<file path="src/rtl/mult_rr_arbiter.sv">
// mult_rr_arbiter: round-robin front end sharing one GO/READY multiplier.
// Optional watchdog: define MULT_ARB_TIMEOUT_EN (limit TMO_CYCLES).
module mult_rr_arbiter #(
  parameter int N_REQ      = 4,
  parameter int OP_W       = 3,
  parameter int TMO_CYCLES = 64
) (
  input  logic                  SYS_CLOCK,
  input  logic                  SYS_ARESET_N,
  input  logic [N_REQ-1:0]      REQ,
  input  logic [N_REQ*OP_W-1:0] A_IN,
  input  logic [N_REQ*OP_W-1:0] B_IN,
  input  logic                  MULT_READY,
  input  logic [2*OP_W-1:0]     MULT_Y,
  output logic                  MULT_GO,
  output logic [OP_W-1:0]       MULT_A,
  output logic [OP_W-1:0]       MULT_B,
  output logic [N_REQ-1:0]      GNT,
  output logic [N_REQ-1:0]      DONE,
  output logic [2*OP_W-1:0]     RESULT,
  output logic                  ERR
);

  localparam int PW = $clog2(N_REQ);

  typedef enum logic [2:0] {
    S_IDLE,
    S_LAUNCH,
    S_WAIT_BUSY,
    S_WAIT_DONE,
    S_RESP
  } state_t;

  state_t              state_q, state_d;
  logic [PW-1:0]       ptr_q, ptr_d;
  logic [PW-1:0]       gidx_q, gidx_d;
  logic [N_REQ-1:0]    gnt_q, gnt_d;
  logic [N_REQ-1:0]    done_q, done_d;
  logic [OP_W-1:0]     a_q, a_d;
  logic [OP_W-1:0]     b_q, b_d;
  logic                go_q, go_d;
  logic [2*OP_W-1:0]   res_q, res_d;
  logic                err_q, err_d;
  logic                pick_vld;
  logic [PW-1:0]       pick_idx;
  logic                tmo_hit;

  // Round-robin scan: first set request at or after ptr.
  always_comb begin
    int j;
    logic [PW-1:0] jj;
    pick_vld = 1'b0;
    pick_idx = '0;
    j = 0;
    jj = '0;
    for (int i = 0; i < N_REQ; i++) begin
      j = int'(ptr_q) + i;
      if (j >= N_REQ) j = j - N_REQ;
      jj = PW'(j);
      if (!pick_vld && REQ[jj]) begin
        pick_vld = 1'b1;
        pick_idx = jj;
      end
    end
  end

`ifdef MULT_ARB_TIMEOUT_EN
  localparam int TW = $clog2(TMO_CYCLES + 1);
  logic [TW-1:0] tmo_q;
  logic          in_wait;

  assign in_wait = (state_q == S_WAIT_BUSY) ||
                   (state_q == S_WAIT_DONE);
  assign tmo_hit = in_wait &&
                   (tmo_q == TW'(TMO_CYCLES - 1));

  // Wait-state cycle counter; restarts on every state change.
  always_ff @(posedge SYS_CLOCK or negedge SYS_ARESET_N) begin
    if (!SYS_ARESET_N) begin
      tmo_q <= '0;
    end else if (!in_wait || state_d != state_q) begin
      tmo_q <= '0;
    end else begin
      tmo_q <= tmo_q + 1'b1;
    end
  end
`else
  localparam int UNUSED_TMO = TMO_CYCLES;
  assign tmo_hit = 1'b0;
`endif

  // Next-state and next-output logic for the arbitration FSM.
  always_comb begin
    state_d = state_q;
    ptr_d   = ptr_q;
    gidx_d  = gidx_q;
    gnt_d   = gnt_q;
    done_d  = done_q;
    a_d     = a_q;
    b_d     = b_q;
    go_d    = 1'b0;
    res_d   = res_q;
    err_d   = err_q;
    unique case (state_q)
      S_IDLE: begin
        if (MULT_READY && pick_vld) begin
          state_d = S_LAUNCH;
          gidx_d  = pick_idx;
          gnt_d   = N_REQ'(1) << pick_idx;
          a_d     = OP_W'(A_IN >> (pick_idx * OP_W));
          b_d     = OP_W'(B_IN >> (pick_idx * OP_W));
          go_d    = 1'b1;
        end
      end
      S_LAUNCH: begin
        state_d = S_WAIT_BUSY;
      end
      S_WAIT_BUSY: begin
        if (!MULT_READY) begin
          state_d = S_WAIT_DONE;
        end else if (tmo_hit) begin
          state_d = S_RESP;
          done_d  = N_REQ'(1) << gidx_q;
          res_d   = '0;
          err_d   = 1'b1;
        end
      end
      S_WAIT_DONE: begin
        if (MULT_READY) begin
          state_d = S_RESP;
          done_d  = N_REQ'(1) << gidx_q;
          res_d   = MULT_Y;
          err_d   = 1'b0;
        end else if (tmo_hit) begin
          state_d = S_RESP;
          done_d  = N_REQ'(1) << gidx_q;
          res_d   = '0;
          err_d   = 1'b1;
        end
      end
      S_RESP: begin
        state_d = S_IDLE;
        done_d  = '0;
        err_d   = 1'b0;
        gnt_d   = '0;
        ptr_d   = (gidx_q == PW'(N_REQ - 1)) ?
                  '0 : gidx_q + 1'b1;
      end
      default: begin
        state_d = S_IDLE;
      end
    endcase
  end

  // State and registered outputs.
  always_ff @(posedge SYS_CLOCK or negedge SYS_ARESET_N) begin
    if (!SYS_ARESET_N) begin
      state_q <= S_IDLE;
      ptr_q   <= '0;
      gidx_q  <= '0;
      gnt_q   <= '0;
      done_q  <= '0;
      a_q     <= '0;
      b_q     <= '0;
      go_q    <= 1'b0;
      res_q   <= '0;
      err_q   <= 1'b0;
    end else begin
      state_q <= state_d;
      ptr_q   <= ptr_d;
      gidx_q  <= gidx_d;
      gnt_q   <= gnt_d;
      done_q  <= done_d;
      a_q     <= a_d;
      b_q     <= b_d;
      go_q    <= go_d;
      res_q   <= res_d;
      err_q   <= err_d;
    end
  end

  assign MULT_GO = go_q;
  assign MULT_A  = a_q;
  assign MULT_B  = b_q;
  assign GNT     = gnt_q;
  assign DONE    = done_q;
  assign RESULT  = res_q;
  assign ERR     = err_q;

endmodule

</file>
<file path="config.mk">
export PLATFORM = asap7
export DESIGN_NAME = mult_rr_arbiter
export DESIGN_NICKNAME = d
export VERILOG_FILES = /design/src/rtl/mult_rr_arbiter.sv
export SDC_FILE = /design/constraint.sdc
export NUM_CORES = 1
export LEC_CHECK = 0
export BUFFER_PORTS_ARGS = -buffer_cell BUFx2_ASAP7_75t_R
export CORE_MARGIN = 0.75
export CORE_UTILIZATION = 51
export CORNER = BC
export CTS_CLUSTER_DIAMETER = 5
export DETAILED_ROUTE_END_ITERATION = 7
export PLACE_DENSITY = 0.86
export SLEW_MARGIN = 25
export SYNTH_ARGS = -nofsm -noshare
export SYNTH_HDL_FRONTEND = slang
export SYNTH_SLANG_ARGS = --single-unit
</file>
<file path="constraint.sdc">
# times in ps, capacitances in fF
create_clock -name SYS_CLOCK -period 245 [get_ports SYS_CLOCK]
set_input_delay 0 -clock SYS_CLOCK [delete_from_list [all_inputs] [get_ports SYS_CLOCK]]
set_output_delay 0 -clock SYS_CLOCK [all_outputs]
set_load 5 [all_outputs]
</file>
==> results of run 1 <==
==> where the power goes <==
group          switching [uW]  total [uW]  leakage [uW]  internal (uW)
combinational             288         538        0.0118            249
clock                    50.7        86.0      0.000283           35.3
sequential               58.2         331       0.00318            273
==> through the flow <==
stage               setup slack [ps]  instance area (um^2)
global placement                33.9                  29.0
detailed placement              29.4                  29.0
CTS                             27.7                  31.1
floorplan                       51.7                  24.0
global route                    17.9                  31.1
finish                          26.2                  31.1
==> worst paths after layout <==
check | startpoint | endpoint | slack (ps)
hold / removal | SYS_ARESET_N | GNT[1]$_DFFE_PN0P_ | 2
max in group asynchronous | SYS_ARESET_N | DONE[1]$_DFFE_PN0P_ | 217
min in group SYS_CLOCK | REQ[3] | GNT[1]$_DFFE_PN0P_ | 3
setup / recovery | ptr_q[1]$_DFFE_PN0P_ | MULT_A[2]$_DFFE_PN0P_ | 26
hold reg to reg | GNT[1]$_DFFE_PN0P_ | GNT[1]$_DFFE_PN0P_ | 38
setup reg to reg | ptr_q[1]$_DFFE_PN0P_ | MULT_A[2]$_DFFE_PN0P_ | 26
==> final cells by class <==
| cell class | instances | area [um^2] | area share, % |
|---|---|---|---|
| Tie cell | 29 | 1.27 | 4.07 |
| Multi-Input combinational cell | 100 | 10.1 | 32.5 |
| Timing Repair Buffer | 82 | 5.99 | 19.3 |
| Tap cell | 48 | 1.40 | 4.50 |
| Sequential cell | 28 | 10.6 | 34.1 |
| Clock buffer | 4 | 0.394 | 1.26 |
| Inverter | 30 | 1.34 | 4.31 |
==> synthesized netlist by cell type, drive strengths merged <==
cell       instances
OA21               3
XOR2               1
AND3               2
AO221              1
DFFASRHQN         28
NAND2              3
OA22               1
TIELO              1
NOR2               8
BUF                6
AND2              28
OA211              7
OAI22              5
AOI221             1
AOI21              3
AO21              15
NOR3               1
OR2                1
INV               30
OR4                1
AND4               4
TIEHI              1
OR3               15
==> what timing repair did <==
item | 4_1_cts | 5_1_grt
endpoints found under the hold margin | 41 | 0
setup buffers | 0 | 0
hold buffers | 24 | 0
gates resized for setup | 0 | 0
==> metal layers <==
layer | track usage, % | wire (um) | up-vias | share of wire, %
M1 | - | - | 725 | -
M2 | 16.9 | 142 | 932 | 31
M3 | 18.6 | 227 | 130 | 50
M4 | 1.91 | 44 | 50 | 9.6
M5 | 6.28 | 44 | 0 | 9.6
M6 | 0 | 0 | 0 | 0
M7 | 0 | 0 | - | 0
==> registers in the layout, indices dropped and copies added (netlist names) <==
register and count:
RESULT 6, DONE 4, GNT 4, MULT_A 3, MULT_B 3, state_q 3
gidx_q 2, ptr_q 2, MULT_GO 1
==> cell families (layout without fill, tap and decap cells) <==
family | count (synthesis) | in the layout | synth area share (%)
and+or+nand+nor | 63 | 63 | 25.9
other | 2 | 29 | 0.383
AOI/OAI and AO/OA | 36 | 36 | 17.7
DFF | 28 | 28 | 46.5
buffers and inverters | 36 | 116 | 8.75
xor gates and xnor gates | 1 | 1 | 0.703
==> tightest hold or removal path: cells and delay by family <==
kind | cells | cell delay (ps)
buffers and inverters | 4 | 72
==> metrics.cfg, run 1 <==
[critical_path]
crit_type=register to register
cp-end-kind=register
cp_data_arrival_time_ps=258
max_stage_delay_ps=53
critPathTopFamily=compound AO/OA/AOI/OAI gates
r2r_cells=6
crit_chain=INVx1, AO21x1, AOI221x1, AND2x2, OR3x1, OA211x2
required_ps=284
worst_setup_path_start_kind=register
critPathMaxFanout=13
cp_num_buf_inv=1
slowest_stage=DFFASRHQNx1
cp.depth=6

[routing]
dr_total_vias=1837
routed_wl_um=458
drt_first_iter_violations=19
first_pass_iters=2
post_drt_wl_per_cell_um=1.43
viasPerCell=5.72
ant_nets=0
drcViolationCount=0

[timing]
clock_skew_ps=3.20
rsz0062_at_grt=false
period_minus_slack_ps=219
slew_violations=0
period_share_pct=89.3
worstMarginPinSlew_ps=103
slew_headroom_pct=67.8
hold_violations=0
finalSetupViolations=0
tns_ps=0
clock.fmax_ghz=4.57
timing.hold.ws_ps=1.68

[power_and_ir_drop]
p_leak_uw=0.0153
power_density_nw_per_um2=30700
ir_drop_uv=4620
p_total_uw=954

[finish]
final_layout_size_suffix_gt1_share_pct=48.7
layout_common_cells=BUFx2, INVx1, DFFASRHQNx1, TIEHIx1, AND2x2
antenna_cells=0
final_common_cell=BUFx2
area_growth_pct=36.4
post-route-util_pct=72.3
nets=311
fill_cells=226
finalNonFillerCells=321

[placement]
dp_hpwl_um=336
globalplace.congestion=0.531
portBuffers=57
place_inst=293

[clock_tree]
cts_tree=built
clkLatencyLatePin_ps=38
cts_max_level=1
numCtsBuffers=3
cts_root_buffer=BUFx2
clk_path_buf_depth=2
cts_sinks=28
clkSlewWorstSetupHoldPaths_ps=34

[global_route]
grt_usage_pct=8.88
grt-ovfl-total=0
grt_max_degree=29
first_global_vias=1896
grt_pass1_wl_um=758

[synth]
syn_inst=166
yosys-top-cells-area=DFFASRHQNx1, AND2x2, INVx1
yosys.cell_types.count=29
synth_seq_area_share_pct=46.5
ys_warn_count=1
synth_top_area_share_pct=46.5
syn_area_um2=22.8
ys_ff_latch=28
synth_top_cell_by_area=DFFASRHQNx1
syn_avg_cell_area_um2=0.137

[run_status]
status=finished clean

[die]
die_x_um=8.19
ios=59
core_area_um2=43.0
die_h_um=8.19
die-area_um2=67.0
row_count=24
start_util_pct=53.0

[hold_path]
hp-class=input port to async pin

[flow_run]
cap_violations=0

Power figures use the tool's default switching activity.
==> inputs of run 2 (changes only) <==
==> constraint.sdc (replaced) <==
# times in ps, capacitances in fF
create_clock -name SYS_CLOCK -period 220 [get_ports SYS_CLOCK]
set_input_delay 0 -clock SYS_CLOCK [delete_from_list [all_inputs] [get_ports SYS_CLOCK]]
set_output_delay 0 -clock SYS_CLOCK [all_outputs]
set_load 5 [all_outputs]
==> run 2 against run 1 <==
Clock skew grew 1.3 ps. Power grew 11%. Worst setup slack lost 12 ps. Critical path type unchanged. Largest power group unchanged.
==> metrics.cfg, run 2 (synthesis results as in run 1) <==
[die]
row_count=24  ; unchanged
core_area_um2=43.0  ; unchanged
die-area_um2=67.0  ; unchanged
ios=59  ; unchanged
die_x_um=8.19  ; unchanged
start_util_pct=53.0  ; unchanged
die_h_um=8.19  ; unchanged

[timing]
clock.fmax_ghz=4.86  ; +6.3%
finalSetupViolations=0  ; unchanged
slew_violations=0  ; unchanged
worstMarginPinSlew_ps=91.7  ; -11.3 ps
period_share_pct=93.6  ; +4.3 points
slew_headroom_pct=71.3  ; +3.5 points
period_minus_slack_ps=206  ; -12.9 ps
hold_violations=0  ; unchanged
tns_ps=0  ; unchanged
clock_skew_ps=4.54  ; +1.34 ps
rsz0062_at_grt=false

[finish]
fill_cells=237  ; +4.9%
seq_area_um2=10.6  ; unchanged
final_layout_size_suffix_gt1_share_pct=49.1  ; +0.37 points
layout_common_cells=BUFx2, INVx1, DFFASRHQNx1, TIEHIx1, AND2x2
final_common_cell=BUFx2
finalNonFillerCells=323  ; +0.62%
multi_input_area_um2=10.1  ; unchanged
largest_reg_flops=6  ; unchanged
nets=313  ; +0.64%
antenna_cells=0  ; unchanged
area_growth_pct=36.7

[clock_tree]
cts_sinks=28  ; unchanged
cts_tree=built
cts_max_level=1  ; unchanged
clkSlewWorstSetupHoldPaths_ps=34  ; about the same
clk_path_buf_depth=2  ; unchanged
numCtsBuffers=3  ; unchanged
clkLatencyLatePin_ps=39  ; about the same
cts_root_buffer=BUFx2
post_cts.repair.setup_buffers=0  ; unchanged

[placement]
globalplace.congestion=0.527  ; -0.66%
dp_hpwl_um=355  ; +5.7%
place_inst=295  ; +0.68%
portBuffers=57  ; unchanged

[routing]
routed_wl_um=487  ; +6.3%
dr_total_vias=1904  ; +3.6%
viasPerCell=5.89  ; +3.0%
ant_nets=0  ; unchanged
first_pass_iters=4  ; +2
drcViolationCount=0  ; unchanged
drt_first_iter_violations=40  ; +21
post_drt_wl_per_cell_um=1.51  ; +5.7%

[power_and_ir_drop]
power_density_nw_per_um2=34000  ; +11%
p_leak_uw=0.0154  ; +0.78%
ir_drop_uv=6730  ; +46%

[run_status]
status=finished clean

[critical_path]
required_ps=259  ; -25 ps
critPathMaxFanout=14  ; +1
cp-end-kind=register
crit_type=register to register
cp_data_arrival_time_ps=245  ; -13 ps
worst_setup_path_start_kind=register

[global_route]
grt_pass1_wl_um=814  ; +7.4%
grt_usage_pct=9.39  ; +0.51 points
grt_max_degree=29  ; unchanged
first_global_vias=2007  ; +5.9%
grt-ovfl-total=0  ; unchanged

[flow_run]
cap_violations=0  ; unchanged

[hold_path]
hp-class=input port to register

run 2: cell types whose count changed in the layout (fill, tap and decap cells not counted):
cell / previous run / this run
BUFx8: 1 / 0
BUFx3: 1 / 3
INVx3: 1 / 2
run 2: layer usage:
metal	vias to the layer above	track usage, %	wire, um
M7	-	0	0
M6	0	0	0
M5	0	5.38	39
M4	51	1.35	36
M3	127	20.7	256
M2	997	18.3	154
M1	729	-	-
run 2: layout make-up:
type,instances,share of cell area [%]
sequential,28,34.0
timing repair buffer,84,19.8
inverter,30,4.30
tap,48,4.49
clock inverter,1,0.234
multi-input combinational,100,32.4
tie,29,4.07
clock buffer,3,0.701
run 2: per-stage QoR:
stage | instance area [um^2] | util (%) | worst slack [ps] | hold WS (ps) | power (uW)
2_1_floorplan | 24.0 | - | 26.7 | -16.9 | 831
3_3_place_gp | 29.2 | 67.8 | 24.0 | 14.7 | 938
3_5_place_dp | 29.2 | 67.8 | 18.7 | 15.0 | 948
4_1_cts | 31.2 | 72.5 | 17.2 | 2.81 | 1060
5_1_grt | 31.2 | 72.5 | 11.5 | 3.08 | 1100
6_report | 31.2 | 72.5 | 14.2 | 3.20 | 1060
run 2: path summary, 6_finish.rpt:
check / start / endpoint / slack, ps / cells past startpoint
worst max-delay path: ptr_q[1]$_DFFE_PN0P_ / MULT_B[1]$_DFFE_PN0P_ / 14 / 6
worst min-delay path: REQ[3] / GNT[2]$_DFFE_PN0P_ / 3 / 5
worst max register to register: ptr_q[1]$_DFFE_PN0P_ / MULT_B[1]$_DFFE_PN0P_ / 14 / 6
worst min register to register: GNT[1]$_DFFE_PN0P_ / GNT[1]$_DFFE_PN0P_ / 38 / 1
max in group asynchronous: SYS_ARESET_N / RESULT[1]$_DFFE_PN0P_ / 192 / 4
min in group asynchronous: SYS_ARESET_N / MULT_A[1]$_DFFE_PN0P_ / 3 / 4
run 2: timing repair:
item,CTS,global route
endpoints found under the hold margin,41,0
hold buffers,24,0
endpoints found under the setup margin,0,0
gates resized for setup,0,0
run 2: critical path, cell delays in order, from the launching register on:
cell and delay (ps):
DFFASRHQNx1 54, INVx1 18, AO21x1 22, AO221x2 42, AND2x2 22, OR3x1 19, OA211x2 26
run 2: power by group:
part,switching (uW),internal (uW),total [uW],leakage (uW)
Clock,58.8,21.6,80.4,0.000179
Sequential,62.8,304,367,0.00318
Combinational,331,282,613,0.0121
Total,452,607,1060,0.0154
==> inputs of run 3 (changes only) <==
--- a/config.mk
+++ b/config.mk
@@ -6,12 +6,14 @@
 export NUM_CORES = 1
 export LEC_CHECK = 0
 export BUFFER_PORTS_ARGS = -buffer_cell BUFx2_ASAP7_75t_R
+export CELL_PAD_IN_SITES_DETAIL_PLACEMENT = 2
+export CELL_PAD_IN_SITES_GLOBAL_PLACEMENT = 2
 export CORE_MARGIN = 0.75
-export CORE_UTILIZATION = 51
+export CORE_UTILIZATION = 32
 export CORNER = BC
 export CTS_CLUSTER_DIAMETER = 5
 export DETAILED_ROUTE_END_ITERATION = 7
-export PLACE_DENSITY = 0.86
+export PLACE_DENSITY = 0.85
 export SLEW_MARGIN = 25
 export SYNTH_ARGS = -nofsm -noshare
 export SYNTH_HDL_FRONTEND = slang
==> run 3 against run 2 <==
Combinational power about the same. Worst hold slack got worse by 0.12 ps. Non-clock buffer count increased by 1. Largest power group unchanged. Highest routed layer unchanged.
==> metrics.cfg, run 3 (synthesis results as in run 1) <==
[run_status]
status=finished clean

[clock_tree]
cts_max_level=1  ; unchanged
clk_path_buf_depth=2  ; unchanged
cts_tree=built
clkLatencyLatePin_ps=39  ; about the same
clkSlewWorstSetupHoldPaths_ps=37  ; +2 ps
cts_sinks=28  ; unchanged
cts_root_buffer=BUFx2
post_cts.repair.setup_buffers=0  ; unchanged
numCtsBuffers=3  ; unchanged
hold_buffers=24  ; unchanged
cts_resized=0  ; unchanged

[finish]
fill_cells=491  ; +110%
final_common_cell=BUFx2
area_growth_pct=38.8
layout_common_cells=BUFx2, INVx1, DFFASRHQNx1, TIEHIx1, AND2x2
design_area_um2=31.7  ; +1.5%
largest_reg_flops=6  ; unchanged
antenna_cells=0  ; unchanged
final_layout_size_suffix_gt1_share_pct=49.3  ; +0.18 points
nets=314  ; +0.32%

[power_and_ir_drop]
p_leak_uw=0.0155  ; +0.28%
p_comb_share_pct=57.7  ; about the same
switchingPower_uw=455  ; +0.62%
power_density_nw_per_um2=33600  ; -1.2%
ir_drop_uv=5300  ; -21%
intPower_uw=608  ; about the same
swShare_pct=42.8  ; +0.14 points
clkPwrFrac_pct=7.7  ; about the same
seqPwrFrac_pct=34.6  ; about the same

[critical_path]
r2r_end=MULT_A[1]$_DFFE_PN0P_
reg2reg_from=ptr_q[1]$_DFFE_PN0P_
required_ps=258  ; about the same
cp-end-kind=register
worst_setup_path_start_kind=register
crit_type=register to register
r2r_slack_ps=16  ; +2 ps
critPathMaxFanout=14  ; unchanged
r2r_cells=6  ; unchanged
cp_data_arrival_time_ps=242  ; -3 ps

[die]
core_area_um2=70.5  ; +64%
die_x_um=9.94  ; +21%
die_h_um=9.94  ; +21%
ios=59  ; unchanged
die-area_um2=98.9  ; +47%
row_count=31  ; +29%
start_util_pct=32.4  ; -21 points

[routing]
drt_first_iter_violations=34  ; -15%
routed_wl_um=570  ; +17%
ant_nets=0  ; unchanged
dr_total_vias=1830  ; -3.9%
post_drt_wl_per_cell_um=1.69  ; +12%
viasPerCell=5.41  ; -8.2%
first_pass_iters=3  ; -1
drcViolationCount=0  ; unchanged

[global_route]
grt_usage_pct=7.29  ; -2.1 points
grt_pass1_wl_um=918  ; +13%
grt_max_degree=29  ; unchanged
grt-ovfl-total=0  ; unchanged
first_global_vias=1958  ; -2.4%

[timing]
slew_violations=0  ; unchanged
worstMarginPinSlew_ps=102  ; +9.88 ps
clock_skew_ps=4.06  ; -0.474 ps
hold_violations=0  ; unchanged
slew_headroom_pct=68.3  ; -3.1 points
rsz0062_at_grt=false
period_minus_slack_ps=204  ; -2.14 ps
tns_ps=0  ; unchanged
finalSetupViolations=0  ; unchanged
clock.fmax_ghz=4.91  ; +1.1%
period_share_pct=92.6  ; -0.97 points

[hold_path]
worst_hold_startpoint=REQ[3]
hp-class=input port to register
min_to=GNT[0]$_DFFE_PN0P_
whs_path_depth=5  ; unchanged

[placement]
place_area_um2=29.6  ; +1.4%
globalplace.congestion=0.522  ; -0.97%
portBuffers=57  ; unchanged
dp_hpwl_um=409  ; +15%

[flow_run]
cap_violations=0  ; unchanged

run 3: cell types whose count changed in the layout (fill, tap and decap cells not counted):
cell,previous run,this run
BUFx2,84,85
run 3: power groups by stage:
stage | Sequential, uW | Combinational, uW | Clock, uW
2_1_floorplan | 364 | 467 | 0
3_3_place_gp | 371 | 572 | 0
3_5_place_dp | 373 | 580 | 0
6_report | 368 | 613 | 82.0
5_1_grt | 372 | 643 | 88.3
4_1_cts | 368 | 614 | 83.3
run 3: area by class of cell:
| class | instances | area [um^2] | share of cell area, % |
|---|---|---|---|
| Clock buffer | 3 | 0.219 | 0.690 |
| Clock inverter | 1 | 0.0729 | 0.230 |
| Inverter | 30 | 1.34 | 4.23 |
| Multi-Input combinational cell | 100 | 10.1 | 31.9 |
| Sequential cell | 28 | 10.6 | 33.5 |
| Tap cell | 62 | 1.81 | 5.71 |
| Tie cell | 29 | 1.27 | 4.00 |
| Timing Repair Buffer | 85 | 6.24 | 19.7 |
run 3: critical path, cell delays in order, from the launching register on:
cell	delay, ps
DFFASRHQNx1	53
INVx1	16
AO21x1	22
AO221x2	42
AND2x4	21
OR3x1	19
OA211x2	27
run 3: how the worst max path moves through the flow:
stage | start | endpoint | slack (ps) | cells past startpoint
6_report | ptr_q[1]$_DFFE_PN0P_ | MULT_A[1]$_DFFE_PN0P_ | 16 | 6
5_1_grt | ptr_q[1]$_DFFE_PN0P_ | MULT_A[1]$_DFFE_PN0P_ | 10 | 6
4_1_cts | ptr_q[1]$_DFFE_PN0P_ | MULT_A[1]$_DFFE_PN0P_ | 17 | 6
3_5_place_dp | ptr_q[1]$_DFFE_PN0P_ | MULT_B[1]$_DFFE_PN0P_ | 20 | 6
3_3_place_gp | ptr_q[1]$_DFFE_PN0P_ | MULT_A[0]$_DFFE_PN0P_ | 24 | 6
2_1_floorplan | ptr_q[1]$_DFFE_PN0P_ | MULT_A[1]$_DFFE_PN0P_ | 27 | 7
run 3: per-layer routing:
layer	vias to the layer above	share of wire, %	wire length, um	GRT usage [%]
M5	0	3.7	21	2.12
M6	0	0	0	0
M4	30	6.3	36	1.99
M3	82	53	301	16.6
M1	731	-	-	-
M7	-	0	0	0
M2	987	37	211	14.4
run 3: through the flow:
step	std cells	hold WS (ps)	setup slack, ps	total power (uW)	utilization (%)
after floorplan	193	-16.9	26.7	831	-
after global placement	309	14.7	23.8	944	41.9
after detailed placement	309	15.1	19.9	953	41.9
after CTS	337	1.96	17.3	1060	44.8
after global routing	338	4.38	10.2	1100	44.9
final	338	3.09	16.3	1060	44.9
